==> config.mk <==
export PLATFORM = asap7
export DESIGN_NAME = ultrasonic_trig
export DESIGN_NICKNAME = d
export VERILOG_FILES = /design/src/rtl/ultrasonic_pkg.sv /design/src/rtl/sync_2ff.sv /design/src/rtl/ultrasonic_trig.sv
export SDC_FILE = /design/constraint.sdc
export NUM_CORES = 1
export LEC_CHECK = 0
export ABC_CLOCK_PERIOD_IN_PS = 440
export BUFFER_PORTS_ARGS = -buffer_cell BUFx2_ASAP7_75t_R
export CAP_MARGIN = 40
export CORE_UTILIZATION = 60
export CORNER = TC
export CTS_CLUSTER_DIAMETER = 5
export DETAILED_ROUTE_END_ITERATION = 10
export HOLD_SLACK_MARGIN = 8.0
export PLACE_DENSITY = 0.87
export SLEW_MARGIN = 20
export SYNTH_ARGS = -nofsm -noshare
export SYNTH_HDL_FRONTEND = slang
export SYNTH_SLANG_ARGS = --single-unit
==> constraint.sdc <==
# times in ps, capacitances in fF
create_clock -name i_clk -period 440 [get_ports i_clk]
set_input_delay 88 -clock i_clk [delete_from_list [all_inputs] [get_ports i_clk]]
set_output_delay 88 -clock i_clk [all_outputs]
set_load 0.5 [all_outputs]
==> src/rtl/ultrasonic_pkg.sv <==
// Shared types and helpers for the HC-SR04 trigger/echo front end.
package ultrasonic_pkg;

    localparam int CYC_W = 32;

    typedef enum logic [4:0] {
        ST_IDLE      = 5'b00001,
        ST_TRIG      = 5'b00010,
        ST_WAIT_RISE = 5'b00100,
        ST_WAIT_FALL = 5'b01000,
        ST_HOLDOFF   = 5'b10000
    } state_e;

    // Product is formed in 64 bits; callers keep the result within CYC_W.
    function automatic logic [CYC_W-1:0] us_to_cyc(input int unsigned us,
                                                   input int unsigned clk_per_us);
        return CYC_W'(64'(us) * 64'(clk_per_us));
    endfunction

endpackage

==> src/rtl/sync_2ff.sv <==
// Single-bit two-flop synchroniser for asynchronous pin inputs, cleared on reset.
module sync_2ff (
    input  logic i_clk,
    input  logic i_rst,
    input  logic i_d,
    output logic o_q
);

    logic r_meta;
    logic r_sync;

    always_ff @(posedge i_clk) begin
        if (i_rst) begin
            r_meta <= 1'b0;
            r_sync <= 1'b0;
        end else begin
            r_meta <= i_d;
            r_sync <= r_meta;
        end
    end

    assign o_q = r_sync;

endmodule

==> src/rtl/ultrasonic_trig.sv <==
// HC-SR04 initiator: periodic TRIG pulse, synchronised ECHO width measurement,
// done/timeout strobes registered so they coincide with the echo_cycles update.
module ultrasonic_trig
    import ultrasonic_pkg::*;
#(
    parameter int unsigned CLK_PER_US = 50,
    parameter int unsigned TRIG_US    = 10,
    parameter int unsigned PERIOD_US  = 60000,
    parameter int unsigned RISE_TO_US = 1000,
    parameter int unsigned FALL_TO_US = 38000
) (
    input  logic             i_clk,
    input  logic             i_rst,
    input  logic             i_enable,
    input  logic             i_echo_in,
    output logic             o_trig,
    output logic             o_busy,
    output logic [CYC_W-1:0] o_echo_cycles,
    output logic             o_done,
    output logic             o_timeout
);

    localparam logic [CYC_W-1:0] TRIG_CYC   = us_to_cyc(TRIG_US, CLK_PER_US);
    localparam logic [CYC_W-1:0] PERIOD_CYC = us_to_cyc(PERIOD_US, CLK_PER_US);
    localparam logic [CYC_W-1:0] RISE_CYC   = us_to_cyc(RISE_TO_US, CLK_PER_US);
    localparam logic [CYC_W-1:0] FALL_CYC   = us_to_cyc(FALL_TO_US, CLK_PER_US);

    state_e           r_state;
    state_e           w_state_nxt;
    logic             w_echo_s;
    logic             w_done;
    logic             w_timeout;
    logic [CYC_W-1:0] r_cnt;
    logic [CYC_W-1:0] r_per;
    logic [CYC_W-1:0] r_echo_cycles;
    logic             r_done;
    logic             r_timeout;

    sync_2ff u_echo_sync (
        .i_clk (i_clk),
        .i_rst (i_rst),
        .i_d   (i_echo_in),
        .o_q   (w_echo_s)
    );

    always_ff @(posedge i_clk) begin
        if (i_rst) r_state <= ST_IDLE;
        else       r_state <= w_state_nxt;
    end

    always_comb begin
        w_state_nxt = r_state;
        w_done      = 1'b0;
        w_timeout   = 1'b0;
        case (r_state)
            ST_IDLE: begin
                if (i_enable) w_state_nxt = ST_TRIG;
            end
            ST_TRIG: begin
                if (r_cnt == TRIG_CYC - 1) w_state_nxt = ST_WAIT_RISE;
            end
            ST_WAIT_RISE: begin
                // A rising edge on the last allowed cycle still counts.
                if (w_echo_s) begin
                    w_state_nxt = ST_WAIT_FALL;
                end else if (r_cnt == RISE_CYC - 1) begin
                    w_state_nxt = ST_HOLDOFF;
                    w_timeout   = 1'b1;
                end
            end
            ST_WAIT_FALL: begin
                if (!w_echo_s) begin
                    w_state_nxt = ST_HOLDOFF;
                    w_done      = 1'b1;
                end else if (r_cnt == FALL_CYC) begin
                    w_state_nxt = ST_HOLDOFF;
                    w_timeout   = 1'b1;
                end
            end
            ST_HOLDOFF: begin
                if (r_per == PERIOD_CYC - 1 && !w_echo_s)
                    w_state_nxt = i_enable ? ST_TRIG : ST_IDLE;
            end
            default: w_state_nxt = ST_IDLE;
        endcase
    end

    // r_cnt is the per-phase counter; in WAIT_FALL it holds the number of
    // echo-high cycles seen so far, so the edge cycle itself is counted as 1.
    always_ff @(posedge i_clk) begin
        if (i_rst) begin
            r_cnt         <= '0;
            r_per         <= '0;
            r_echo_cycles <= '0;
            r_done        <= 1'b0;
            r_timeout     <= 1'b0;
        end else begin
            r_done    <= w_done;
            r_timeout <= w_timeout;
            if (w_done) r_echo_cycles <= r_cnt;

            if (w_state_nxt != r_state)
                r_cnt <= (w_state_nxt == ST_WAIT_FALL) ? CYC_W'(1) : '0;
            else if (r_state inside {ST_TRIG, ST_WAIT_RISE, ST_WAIT_FALL})
                r_cnt <= r_cnt + 1'b1;

            if (w_state_nxt == ST_TRIG && r_state != ST_TRIG)
                r_per <= '0;
            else if (r_per != PERIOD_CYC - 1)
                r_per <= r_per + 1'b1;
        end
    end

    assign o_trig        = (r_state == ST_TRIG);
    assign o_busy        = (r_state != ST_IDLE);
    assign o_echo_cycles = r_echo_cycles;
    assign o_done        = r_done;
    assign o_timeout     = r_timeout;

endmodule

# ---- Yosys cells after proc, flatten, opt, wreduce, memory -nomap -nowiden
# Cells that the tools add are included.
dict set report totals {
  register_bits 105
  input_bits 4
  out_inout_bits 36
  elab_cells 50
}
dict set report classes {
  add_sub_neg 2
  n_eq_ne 15
  mux 19
  reduce_logical 6
}
# op count
set op_table {}
lappend op_table {{32-bit by 1-bit adder with 32-bit output (second input constant)} 2}
lappend op_table {{32-bit two-way mux} 2}
lappend op_table {{5-bit two-way mux} 7}
lappend op_table {{32-bit by 16-bit == test with 1-bit output (second input constant)} 1}
lappend op_table {{32-bit by 21-bit == test with 1-bit output (second input constant)} 1}
lappend op_table {{32-bit by 22-bit == test with 1-bit output (second input constant)} 1}
lappend op_table {{32-bit by 9-bit == test with 1-bit output (second input constant)} 1}
lappend op_table {{32-bit by 22-bit inequality test with 1-bit output (second input constant)} 1}
lappend op_table {{5-bit case mux with 5 select lines} 1}
lappend op_table {{5-bit by 2-bit == test with 1-bit output (second input constant)} 2}
lappend op_table {{5-bit by 4-bit == test with 1-bit output (second input constant)} 2}
lappend op_table {{1-bit two-way mux} 7}
lappend op_table {{5-bit by 1-bit == test with 1-bit output (second input constant)} 1}
lappend op_table {{5-bit by 3-bit == test with 1-bit output (second input constant)} 1}
lappend op_table {{5-bit == test (second input constant)} 1}
lappend op_table {{5-bit by 1-bit inequality test with 1-bit output (second input constant)} 1}
lappend op_table {{5-bit by 2-bit inequality test with 1-bit output (second input constant)} 1}
lappend op_table {{5-bit inequality test} 1}
lappend op_table {{3-bit nonzero test} 1}
lappend op_table {{1-bit logical AND} 2}
lappend op_table {{2-bit two-way mux} 1}
lappend op_table {{1-bit case mux with 2 select lines} 1}
lappend op_table {{2-bit nonzero test} 1}
lappend op_table {{2-bit OR reduction} 1}
lappend op_table {{1-bit zero test} 1}

# ---- Logic depth before layout (Yosys ltp)
# Gate-level depths: netlist of the first run.
dict set report logic_depth {
  word_depth 7
  ltp_mapped 10
  mapped_depth_nobuf 8
}

# ---- Cells and area by module
# From an unflattened synthesis of the first run, not the netlist that was laid out.
dict set report unflattened {
  cells_unflattened 552
  area_unflattened_um2 72.813
}
# mod n_inst cells_each area_each_um2 seq_area_each_um2
set modules_own_cells {}
lappend modules_own_cells {ultrasonic_trig 1 546 71.894 30.035}
lappend modules_own_cells {sync_2ff 1 6 0.919 0.583}

# ---- Worst setup path before layout of the first run
# OpenSTA, ideal clock, no wires.
dict set report synth_path {
  kind {reg2reg}
  startpoint {register r_per[2]}
  endpoint {register r_per[31]}
  setup_ps 20.2
  t_arrival_ps 395.6
  required_time_ps 419.8
  setup_slack_ps 24.3
  path_stages_with_launch 9
  n_path_buf 1
  period_less_slack_ps 415.7
  path_cell_list {DFFHQNx1 > OR4x1 > OR5x1 > BUFx3 > OR3x1 > OR5x1 > OR5x1 > OAI21x1 > AND3x2}
}
dict set report synth_via {
  elab_chain_len 7
  elab_cells_between_ends 9
  classes_between {1 x add/sub; 3 x eq/ne; 2 x mux; 3 x reduce/logical}
}
# element line_no
set synth_lines {}
lappend synth_lines {{from (decl)} ultrasonic_trig.sv:34} ;# logic [CYC_W-1:0] r_per;
lappend synth_lines {{from (signal assigned)} ultrasonic_trig.sv:110} ;# r_per <= r_per + 1'b1;
lappend synth_lines {{32-bit by 22-bit == test with 1-bit output} ultrasonic_trig.sv:81} ;# if (r_per == PERIOD_CYC - 1 && !w_echo_s)
lappend synth_lines {{1-bit logical AND} ultrasonic_trig.sv:81}
lappend synth_lines {{5-bit two-way mux} ultrasonic_trig.sv:81}
lappend synth_lines {{5-bit case mux with 5 select lines} ultrasonic_trig.sv:55} ;# case (r_state)
lappend synth_lines {{5-bit by 2-bit == test with 1-bit output} ultrasonic_trig.sv:107} ;# if (w_state_nxt == ST_TRIG && r_state != ST_TRIG)
lappend synth_lines {{1-bit logical AND} ultrasonic_trig.sv:107}
lappend synth_lines {{2-bit OR reduction (no source line)} --}
# Several ways; a longest one is shown, not always the timed one.
# A chain may end at the register's enable or synchronous reset.

# ---- Worst setup path in the final report of the first run
dict set report layout_path {
  startpoint {register r_per[15]}
  endpoint {register r_per[31]}
}
# The elaborated chain is that of the path after synthesis.

==> results.sh, run 1 <==
export IMPL_diodes=0
export IMPL_cp_arrival_ps=461
export IMPL_ys_seq_area_frac=0.428
export IMPL_finish_net_count=602
export IMPL_dp_hpwl_um=919
export IMPL_cts_resized=0
export IMPL_drive_gt1_frac=0.299
export IMPL_ant_nets=0
export IMPL_postCtsHoldBufs=0
export IMPL_die_h_um=12.9
export IMPL_synth_nets=565
export IMPL_viasPerCell=7.35
export IMPL_clockRootBuffer="BUFx4"
export IMPL_io_buffers=39
export IMPL_final_hold_viol_count=0
export IMPL_ios=40
export IMPL_final_cell_mix="105 x DFFHQNx1, 84 x INVx1, 44 x AND3x1"
export IMPL_synthToLayoutAreaGrowth_pct=8.74
export IMPL_slew_headroom=0.691
export IMPL_cellLeakagePower_nw=77.8
export IMPL_clkTransAtPathRegs_ps=28
export IMPL_min_path_type="in2reg"
export IMPL_dr_wl_m4_um=112
export IMPL_design_core_area_um2=117
export IMPL_cts_sinks=105
export IMPL_cts_buffers=9
export IMPL_m3_length_um=642
export IMPL_place_congestion=0.565
export IMPL_ir_drop_uv=3290
export IMPL_wirelength_mm=1.26
export IMPL_cp_required_ps=494
export IMPL_grt_pass1_wl_mm=2.08
export IMPL_fmax_mhz=2450
export IMPL_wire_per_inst_um=1.84
export IMPL_endpoint_kind="flop"
export IMPL_path_class="reg2reg"
export IMPL_setup_tns_ps=0
export IMPL_crit_fanout=5
export IMPL_power_density_nw_per_um2=5960
export IMPL_die_x_um=12.9
export IMPL_wirelength_m2_um=471
export IMPL_switching_share=0.226
export IMPL_switchingPower_mw=0.105
export IMPL_num_rows=40
export IMPL_setup_viol=0
export IMPL_final_common_cell="DFFHQNx1"
export IMPL_drt_iter0_drc=158
export IMPL_start_kind="flop"
export IMPL_ys_seq_elements=105
export IMPL_slew_violations=0
export IMPL_worstMarginPinSlew_ps=98.8
export IMPL_cts_tree="built"
export IMPL_cts_setup_buffers=0
export IMPL_vias=5017
export IMPL_status="finished clean"
export IMPL_grt_overflow=0
export IMPL_fin_cells=683
export IMPL_drv_cap=0
export IMPL_finalClockSkew_ps=4.82
export IMPL_pwr_share_seq=0.614
export IMPL_htreeDepth=3
export IMPL_netlist_area_um2=71.6
export IMPL_yosysUniqueCellTypes=30
export IMPL_holdWs_ps=36.5
export IMPL_ys_warn_count=1
export IMPL_rsz0062_at_grt="no"
export IMPL_syn_avg_cell_area_um2=0.128
export IMPL_grt_start_max_net_pins=41
export IMPL_start_util=0.610
export IMPL_worstSkewPairLatency_ps=66
export IMPL_grt_usage=0.0942
export IMPL_fp_dieArea_um2=167
export IMPL_cts_path_max_buffers=2
export IMPL_drc_errors=0
export IMPL_grt_pass1_vias=4642
export IMPL_intPower_mw=0.358
export IMPL_p_comb_frac=0.051
export IMPL_place_inst=667
export IMPL_synth_cells=561
export IMPL_clockPowerShare=0.335
export IMPL_finalCriticalPeriod_ps=407
export IMPL_firstDrtPassIters=4
export IMPL_fin_crit_sh=0.926
-- final cells by class --
class | count | area [µm²]
inverters | 84 | 3.67
repair buffers | 56 | 4.39
flip-flops and latches | 105 | 30.6
clock inverters | 1 | 0.0729
fillers | 577 | 39.4
clock buffers | 15 | 1.66
well taps | 80 | 2.33
multi-input cells | 342 | 35.1
-- worst paths after layout --
path                                  from                            end  slack [ps]  cells past startpoint
min reg2reg  u_echo_sync.r_meta$_SDFF_PP0_     u_echo_sync.o_q$_SDFF_PP0_          49                      1
max                 r_per[15]$_SDFFE_PP0P_         r_per[31]$_SDFFE_PP0P_          33                      7
max reg2reg         r_per[15]$_SDFFE_PP0P_         r_per[31]$_SDFFE_PP0P_          33                      7
min                              i_echo_in  u_echo_sync.r_meta$_SDFF_PP0_          36                      2
-- Yosys cell counts (all sizes together) --
cell / n / area share
DFFHQN: 105 / 0.43
AO32: 2 / 0.0033
OR5: 14 / 0.023
AO211: 1 / 0.0033
OAI21: 14 / 0.023
AO221: 1 / 0.0020
NAND2: 30 / 0.037
NOR3: 1 / 0.0022
AND5: 9 / 0.015
AO21: 41 / 0.050
OR2: 17 / 0.021
BUF: 30 / 0.031
AOI21: 6 / 0.0098
AO31: 1 / 0.0033
XOR2: 4 / 0.0090
AND2: 27 / 0.033
OR3: 24 / 0.029
NAND3: 2 / 0.0045
OA21: 4 / 0.0057
NOR2: 12 / 0.015
INV: 84 / 0.051
AOI211: 1 / 0.0024
AOI22: 1 / 0.0020
OA211: 36 / 0.059
XNOR2: 17 / 0.038
AND3: 45 / 0.055
OR4: 13 / 0.019
AND4: 19 / 0.027
-- power by group through the flow --
stage	registers, mW	clock network [mW]	logic (mW)
after floorplan	0.296	0	0.0214
after global placement	0.297	0	0.0233
after detailed placement	0.297	0	0.0237
after CTS	0.284	0.157	0.0238
after global routing	0.284	0.165	0.0250
final	0.284	0.155	0.0238
-- registers in the layout, indices dropped and copies added (netlist names) --
name / flops
o_echo_cycles: 32
r_cnt: 32
r_per: 32
r_state: 5
o_done: 1
o_timeout: 1
u_echo_sync.o_q: 1
u_echo_sync.r_meta: 1
-- metrics by stage --
stage	util	cell area [µm²]	power, mW	setup WS (ps)
finish	0.664	77.8	0.463	32.6
global route	0.664	77.8	0.475	23.1
CTS	0.664	77.8	0.465	33.7
detailed placement	0.649	76.1	0.320	33.1
global placement	0.649	76.1	0.320	39.6
floorplan	-	71.6	0.317	24.3
-- cell families (layout without fill, tap and decap cells) --
kind of cell | Yosys count | in the layout | share of synthesized area
buf+inv | 114 | 156 | 0.0821
xor+xnor | 21 | 21 | 0.0471
simple gates | 213 | 213 | 0.280
compound gates | 108 | 108 | 0.163
flops | 105 | 105 | 0.428
-- routing by layer --
layer,track usage,part of all wire
M5,0.0293,0.025
M7,0,0
M2,0.213,0.37
M4,0.0219,0.089
M6,0,0
M3,0.195,0.51
-- critical path: stages, from the launching register on --
cell and delay, ps:
DFFHQNx1 70, OR5x1 67, OR5x1 51, OR3x1 41
OR5x1 54, OR5x1 66, OAI21x1 18, AND3x2 30
No activity file was read; power rests on OpenSTA's default activity.
==> run 2: changes to the inputs <==
--- a/config.mk
+++ b/config.mk
@@ -8,12 +8,12 @@
 export ABC_CLOCK_PERIOD_IN_PS = 440
 export BUFFER_PORTS_ARGS = -buffer_cell BUFx2_ASAP7_75t_R
 export CAP_MARGIN = 40
-export CORE_UTILIZATION = 60
+export CORE_UTILIZATION = 40
 export CORNER = TC
 export CTS_CLUSTER_DIAMETER = 5
 export DETAILED_ROUTE_END_ITERATION = 10
 export HOLD_SLACK_MARGIN = 8.0
-export PLACE_DENSITY = 0.87
+export PLACE_DENSITY = 0.65
 export SLEW_MARGIN = 20
 export SYNTH_ARGS = -nofsm -noshare
 export SYNTH_HDL_FRONTEND = slang
==> run 2 against run 1 <==
Net effect: sequential cell count stayed put; die area grew 42%; largest cell class unchanged; worst setup slack worse by 1.7 ps; power grew 9.4%; clock skew grew 0.66 ps; core utilization decreased by 22 points; global-route usage shrank 2.6 points; largest power group unchanged; clock power up 28%.
==> results.sh, run 2 (synthesis gave the netlist of run 1 again) <==
export IMPL_rsz0062_at_grt="no"
export IMPL_grt_pass1_vias=4611
export IMPL_cts_sinks=105
export IMPL_ant_nets=0
export IMPL_firstDrtPassIters=3
export IMPL_grt_overflow=0
export IMPL_start_kind="flop"
export IMPL_diodes=0
export IMPL_slew_violations=0
export IMPL_post_place_ws_ps=31.2
export IMPL_ios=40
export IMPL_fp_dieArea_um2=236
export IMPL_endpoint_kind="flop"
export IMPL_cp_required_ps=495
export IMPL_path_delay_family="simple AND/OR/NAND/NOR gates"
export IMPL_endpoint="r_per[31]$_SDFFE_PP0P_"
export IMPL_cts_buffers=9
export IMPL_grt_usage=0.0683
export IMPL_design_core_area_um2=176
export IMPL_drive_gt1_frac=0.297
export IMPL_num_rows=49
export IMPL_finish_net_count=601
export IMPL_finalCriticalPeriod_ps=409
export IMPL_crit_fanout=5
export IMPL_io_buffers=39
export IMPL_dp_hpwl_um=921
export IMPL_final_common_cell="DFFHQNx1"
export IMPL_worstReg2RegStart="r_per[15]$_SDFFE_PP0P_"
export IMPL_path_class="reg2reg"
export IMPL_status="finished clean"
export IMPL_total_power_mw=0.507
export IMPL_postCtsHoldBufs=0
export IMPL_setup_slack_ps=30.9
export IMPL_final_cell_mix="105 x DFFHQNx1, 84 x INVx1, 44 x AND3x1"
export IMPL_r2r_end="r_per[31]$_SDFFE_PP0P_"
export IMPL_clkTransAtPathRegs_ps=29
export IMPL_fmax_mhz=2440
export IMPL_drc_errors=0
export IMPL_grt_pass1_wl_mm=2.08
export IMPL_place_congestion=0.536
export IMPL_die_x_um=15.4
export IMPL_cp_arrival_ps=464
export IMPL_viasPerCell=7.00
export IMPL_worstSkewPairLatency_ps=68
export IMPL_cp_buffers_inverters=0
export IMPL_drv_cap=0
export IMPL_drt_iter0_drc=93
export IMPL_cts_path_max_buffers=2
export IMPL_die_h_um=15.4
export IMPL_fin_crit_sh=0.930
export IMPL_cts_setup_buffers=0
export IMPL_htreeDepth=3
export IMPL_final_hold_viol_count=0
export IMPL_path_cells="OR5x1 > OR5x1 > OR3x1 > OR5x1 > OR5x1 > OAI21x1 > AND3x2"
export IMPL_power_density_nw_per_um2=6430
export IMPL_worstMarginPinSlew_ps=119
export IMPL_slew_headroom=0.629
export IMPL_critPathLaunch="r_per[15]$_SDFFE_PP0P_"
export IMPL_max_stage_delay_ps=69
export IMPL_wirelength_mm=1.28
export IMPL_min_path_type="in2reg"
export IMPL_crit_cells=7
export IMPL_finalClockSkew_ps=5.48
export IMPL_cellLeakagePower_nw=78.7
export IMPL_synthToLayoutAreaGrowth_pct=10.2
export IMPL_reg2reg_depth=7
export IMPL_start_util=0.406
export IMPL_clockRootBuffer="BUFx4"
export IMPL_setup_tns_ps=0
export IMPL_setup_viol=0
export IMPL_grt_start_max_net_pins=38
export IMPL_crit_slowest_cell="DFFHQNx1"
export IMPL_cts_resized=0
export IMPL_ir_drop_uv=2520
export IMPL_r2r_slack_ps=31
export IMPL_wire_per_inst_um=1.83
export IMPL_vias=4903
export IMPL_cts_tree="built"
export IMPL_crit_path_frequent_cell="OR5x1"
[run 2: cell types whose count changed in the layout (fill, tap and decap cells not counted), sizes merged]
cell / previous run / this run
BUF: 71 / 70
[run 2: worst min path at each step]
stage | slack (ps) | depth (start not counted) | from | end
finish | 39 | 2 | i_echo_in | u_echo_sync.r_meta$_SDFF_PP0_
global route | 32 | 2 | i_echo_in | u_echo_sync.r_meta$_SDFF_PP0_
CTS | 35 | 2 | i_echo_in | u_echo_sync.r_meta$_SDFF_PP0_
detailed placement | 50 | 1 | u_echo_sync.r_meta$_SDFF_PP0_ | u_echo_sync.o_q$_SDFF_PP0_
global placement | 50 | 1 | u_echo_sync.r_meta$_SDFF_PP0_ | u_echo_sync.o_q$_SDFF_PP0_
floorplan | 49 | 1 | u_echo_sync.r_meta$_SDFF_PP0_ | u_echo_sync.o_q$_SDFF_PP0_
[run 2: per-stage QoR]
step           instances  instance area (µm²)  hold WS, ps  utilization
2_1_floorplan        561                 71.6         48.6            -
3_3_place_gp         684                 76.5         49.5        0.433
3_5_place_dp         684                 76.5         49.6        0.433
4_1_cts              700                 78.9         35.5        0.447
5_1_grt              700                 78.9         32.3        0.447
6_report             700                 78.9         38.5        0.447
[run 2: routing by layer]
layer	part of all wire	GRT usage	wire length, µm	vias up
M1	-	-	-	2003
M2	0.43	0.160	554	2675
M3	0.47	0.132	609	191
M4	0.065	0.0203	83	34
M5	0.027	0.0220	35	0
M6	0	0	0	0
M7	0	0	0	-
[run 2: final cells by class]
type                    instances  area (µm²)
fillers                       900        97.6
multi-input cells             342        35.1
flip-flops and latches        105        30.6
repair buffers                 55        4.24
inverters                      84        3.67
well taps                      98        2.86
clock buffers                  15        2.35
clock inverters                 1      0.0729
[run 2: where the power goes]
group	switching (mW)	internal (mW)	leakage (nW)
registers	0.00257	0.282	23.0
clock network	0.0944	0.105	3.30
logic	0.0150	0.00826	52.4
total	0.112	0.395	78.7
==> run 3: changes to the inputs <==
--- a/config.mk
+++ b/config.mk
@@ -5,7 +5,7 @@
 export SDC_FILE = /design/constraint.sdc
 export NUM_CORES = 1
 export LEC_CHECK = 0
-export ABC_CLOCK_PERIOD_IN_PS = 440
+export ABC_CLOCK_PERIOD_IN_PS = 370
 export BUFFER_PORTS_ARGS = -buffer_cell BUFx2_ASAP7_75t_R
 export CAP_MARGIN = 40
 export CORE_UTILIZATION = 40
@@ -13,7 +13,7 @@
 export CTS_CLUSTER_DIAMETER = 5
 export DETAILED_ROUTE_END_ITERATION = 10
 export HOLD_SLACK_MARGIN = 8.0
-export PLACE_DENSITY = 0.65
+export PLACE_DENSITY = 0.67
 export SLEW_MARGIN = 20
 export SYNTH_ARGS = -nofsm -noshare
 export SYNTH_HDL_FRONTEND = slang
==> constraint.sdc (replaced) <==
# times in ps, capacitances in fF
create_clock -name i_clk -period 370 [get_ports i_clk]
set_input_delay 74 -clock i_clk [delete_from_list [all_inputs] [get_ports i_clk]]
set_output_delay 74 -clock i_clk [all_outputs]
set_load 0.5 [all_outputs]
==> run 3 against run 2 <==
Net effect: critical path type unchanged; core utilization up 2.3 points; register-to-register slack worse by 27 ps; cell area up 5.2%; non-clock buffer count up 51; global-route usage up 0.21 points; hold slack worse by 14 ps; largest power group unchanged; first-iteration DRC count up 17%; cell count up 7.3%; combinational power up 42%.
==> results.sh, run 3 (synthesis gave the netlist of run 1 again) <==
export IMPL_drv_cap=0
export IMPL_start_kind="flop"
export IMPL_wire_per_inst_um=1.77
export IMPL_cts_sinks=105
export IMPL_wirelength_m2_um=542
export IMPL_fin_cells=751
export IMPL_finalClockSkew_ps=4.72
export IMPL_design_core_area_um2=176
export IMPL_rsz0062_at_grt="yes"
export IMPL_worstReg2RegStart="r_cnt[3]$_SDFFE_PP0P_"
export IMPL_intPower_mw=0.437
export IMPL_clockPowerShare=0.350
export IMPL_place_congestion=0.542
export IMPL_grt_pass1_wl_mm=2.17
export IMPL_endpoint_kind="flop"
export IMPL_crit_path_frequent_cell="OR5x1"
export IMPL_p_comb_frac=0.058
export IMPL_place_inst=731
export IMPL_r2r_end="r_cnt[29]$_SDFFE_PP0P_"
export IMPL_finalCriticalPeriod_ps=366
export IMPL_regArea_um2=30.6
export IMPL_min_to="u_echo_sync.r_meta$_SDFF_PP0_"
export IMPL_drive_gt1_frac=0.352
export IMPL_grt_usage=0.0705
export IMPL_drt_iter0_drc=109
export IMPL_dp_hpwl_um=978
export IMPL_cts_path_max_buffers=2
export IMPL_power_density_nw_per_um2=6870
export IMPL_crit_slowest_cell="OR5x1"
export IMPL_cp_required_ps=425
export IMPL_pwr_share_seq=0.592
export IMPL_max_stage_delay_ps=63
export IMPL_htreeDepth=3
export IMPL_hold_depth=2
export IMPL_firstDrtPassIters=4
export IMPL_design_area_um2=82.9
export IMPL_cellLeakagePower_nw=88.1
export IMPL_ir_drop_uv=2450
export IMPL_start_util=0.406
export IMPL_slew_violations=0
export IMPL_cp_buffers_inverters=1
export IMPL_crit_fanout=4
export IMPL_setup_viol=0
export IMPL_drc_errors=0
export IMPL_min_from="i_echo_in"
export IMPL_multi_input_area_um2=35.1
export IMPL_fin_util=0.470
export IMPL_worstSkewPairLatency_ps=67
export IMPL_switchingPower_mw=0.132
export IMPL_finish_net_count=652
export IMPL_final_common_cell="DFFHQNx1"
export IMPL_place_area_um2=80.7
export IMPL_cts_tree="built"
export IMPL_ios=40
export IMPL_switching_share=0.232
export IMPL_slew_headroom=0.693
export IMPL_fin_crit_sh=0.990
export IMPL_final_hold_viol_count=0
export IMPL_cp_arrival_ps=421
export IMPL_synthToLayoutAreaGrowth_pct=15.9
export IMPL_grt_pass1_vias=4836
export IMPL_die_x_um=15.4
export IMPL_clkTransAtPathRegs_ps=31
export IMPL_r2r_slack_ps=4
export IMPL_worstMarginPinSlew_ps=98.2
export IMPL_n_fill_cell=889
export IMPL_grt_start_max_net_pins=38
export IMPL_vias=5112
export IMPL_path_class="reg2reg"
export IMPL_post_place_ws_ps=0.887
export IMPL_grt_overflow=0
export IMPL_cts_buffers=9
export IMPL_die_h_um=15.4
export IMPL_path_delay_family="simple AND/OR/NAND/NOR gates"
export IMPL_diodes=0
export IMPL_io_buffers=39
export IMPL_total_power_mw=0.570
export IMPL_min_path_type="in2reg"
export IMPL_reg2reg_depth=8
export IMPL_status="finished clean"
export IMPL_viasPerCell=6.81
export IMPL_fp_dieArea_um2=236
export IMPL_holdWs_ps=24.6
export IMPL_setup_tns_ps=0
export IMPL_path_cells="OR4x1 > OR5x1 > OR5x1 > OR2x2 > BUFx3 > OR3x1 > XNOR2x2 > AND2x2"
export IMPL_cts_resized=0
export IMPL_fmax_mhz=2730
export IMPL_dr_wl_m4_um=88
export IMPL_setup_slack_ps=3.55
export IMPL_num_rows=49
export IMPL_final_cell_mix="105 x DFFHQNx1, 84 x INVx1, 65 x BUFx3"
export IMPL_wirelength_mm=1.33
export IMPL_ant_nets=0
export IMPL_clockRootBuffer="BUFx4"
export IMPL_m3_length_um=662
-- run 3: cell count changes in the layout (fill, tap and decap cells not counted) --
cell | previous run | this run
BUFx10 | 1 | 3
BUFx2 | 39 | 40
BUFx6f | 0 | 2
BUFx24 | 2 | 0
BUFx3 | 16 | 65
INVx6 | 0 | 1
BUFx4f | 3 | 1
-- run 3: repair_timing --
item	CTS	global route
pin swaps	0	7
hold endpoints to repair	0	0
setup buffers	1	3
endpoints found under the setup margin	1	10
hold buffers	0	0
-- run 3: worst max path at each step --
stage | from | end | slack [ps] | depth (start not counted)
finish | r_cnt[3]$_SDFFE_PP0P_ | r_cnt[29]$_SDFFE_PP0P_ | 4 | 8
global route | r_cnt[3]$_SDFFE_PP0P_ | r_cnt[29]$_SDFFE_PP0P_ | -3 | 8
CTS | r_per[3]$_SDFFE_PP0P_ | r_per[31]$_SDFFE_PP0P_ | 2 | 7
detailed placement | r_per[1]$_SDFFE_PP0P_ | r_per[31]$_SDFFE_PP0P_ | 0.9 | 7
global placement | r_per[1]$_SDFFE_PP0P_ | r_per[31]$_SDFFE_PP0P_ | 3 | 7
floorplan | r_per[2]$_SDFFE_PP0P_ | r_per[31]$_SDFFE_PP0P_ | -39 | 8
-- run 3: layer usage --
layer / global-route usage / vias to the layer above / share of wire
M1: - / 2105 / -
M2: 0.157 / 2759 / 0.41
M3: 0.146 / 219 / 0.50
M4: 0.0203 / 29 / 0.066
M5: 0.0182 / 0 / 0.024
M6: 0 / 0 / 0
M7: 0 / - / 0
-- run 3: layout make-up --
type | instances | share of cell area
clock inverters | 2 | 0.00229
multi-input cells | 342 | 0.423
clock buffers | 14 | 0.0207
inverters | 84 | 0.0443
repair buffers | 106 | 0.106
flip-flops and latches | 105 | 0.369
well taps | 98 | 0.0345
-- run 3: power by group through the flow --
| stage | Combinational [mW] | Clock (mW) | Sequential (mW) |
|---|---|---|---|
| after floorplan | 0.0255 | 0 | 0.352 |
| after global placement | 0.0316 | 0 | 0.352 |
| after detailed placement | 0.0320 | 0 | 0.352 |
| after CTS | 0.0327 | 0.202 | 0.337 |
| after global routing | 0.0349 | 0.211 | 0.337 |
| final | 0.0332 | 0.199 | 0.337 |
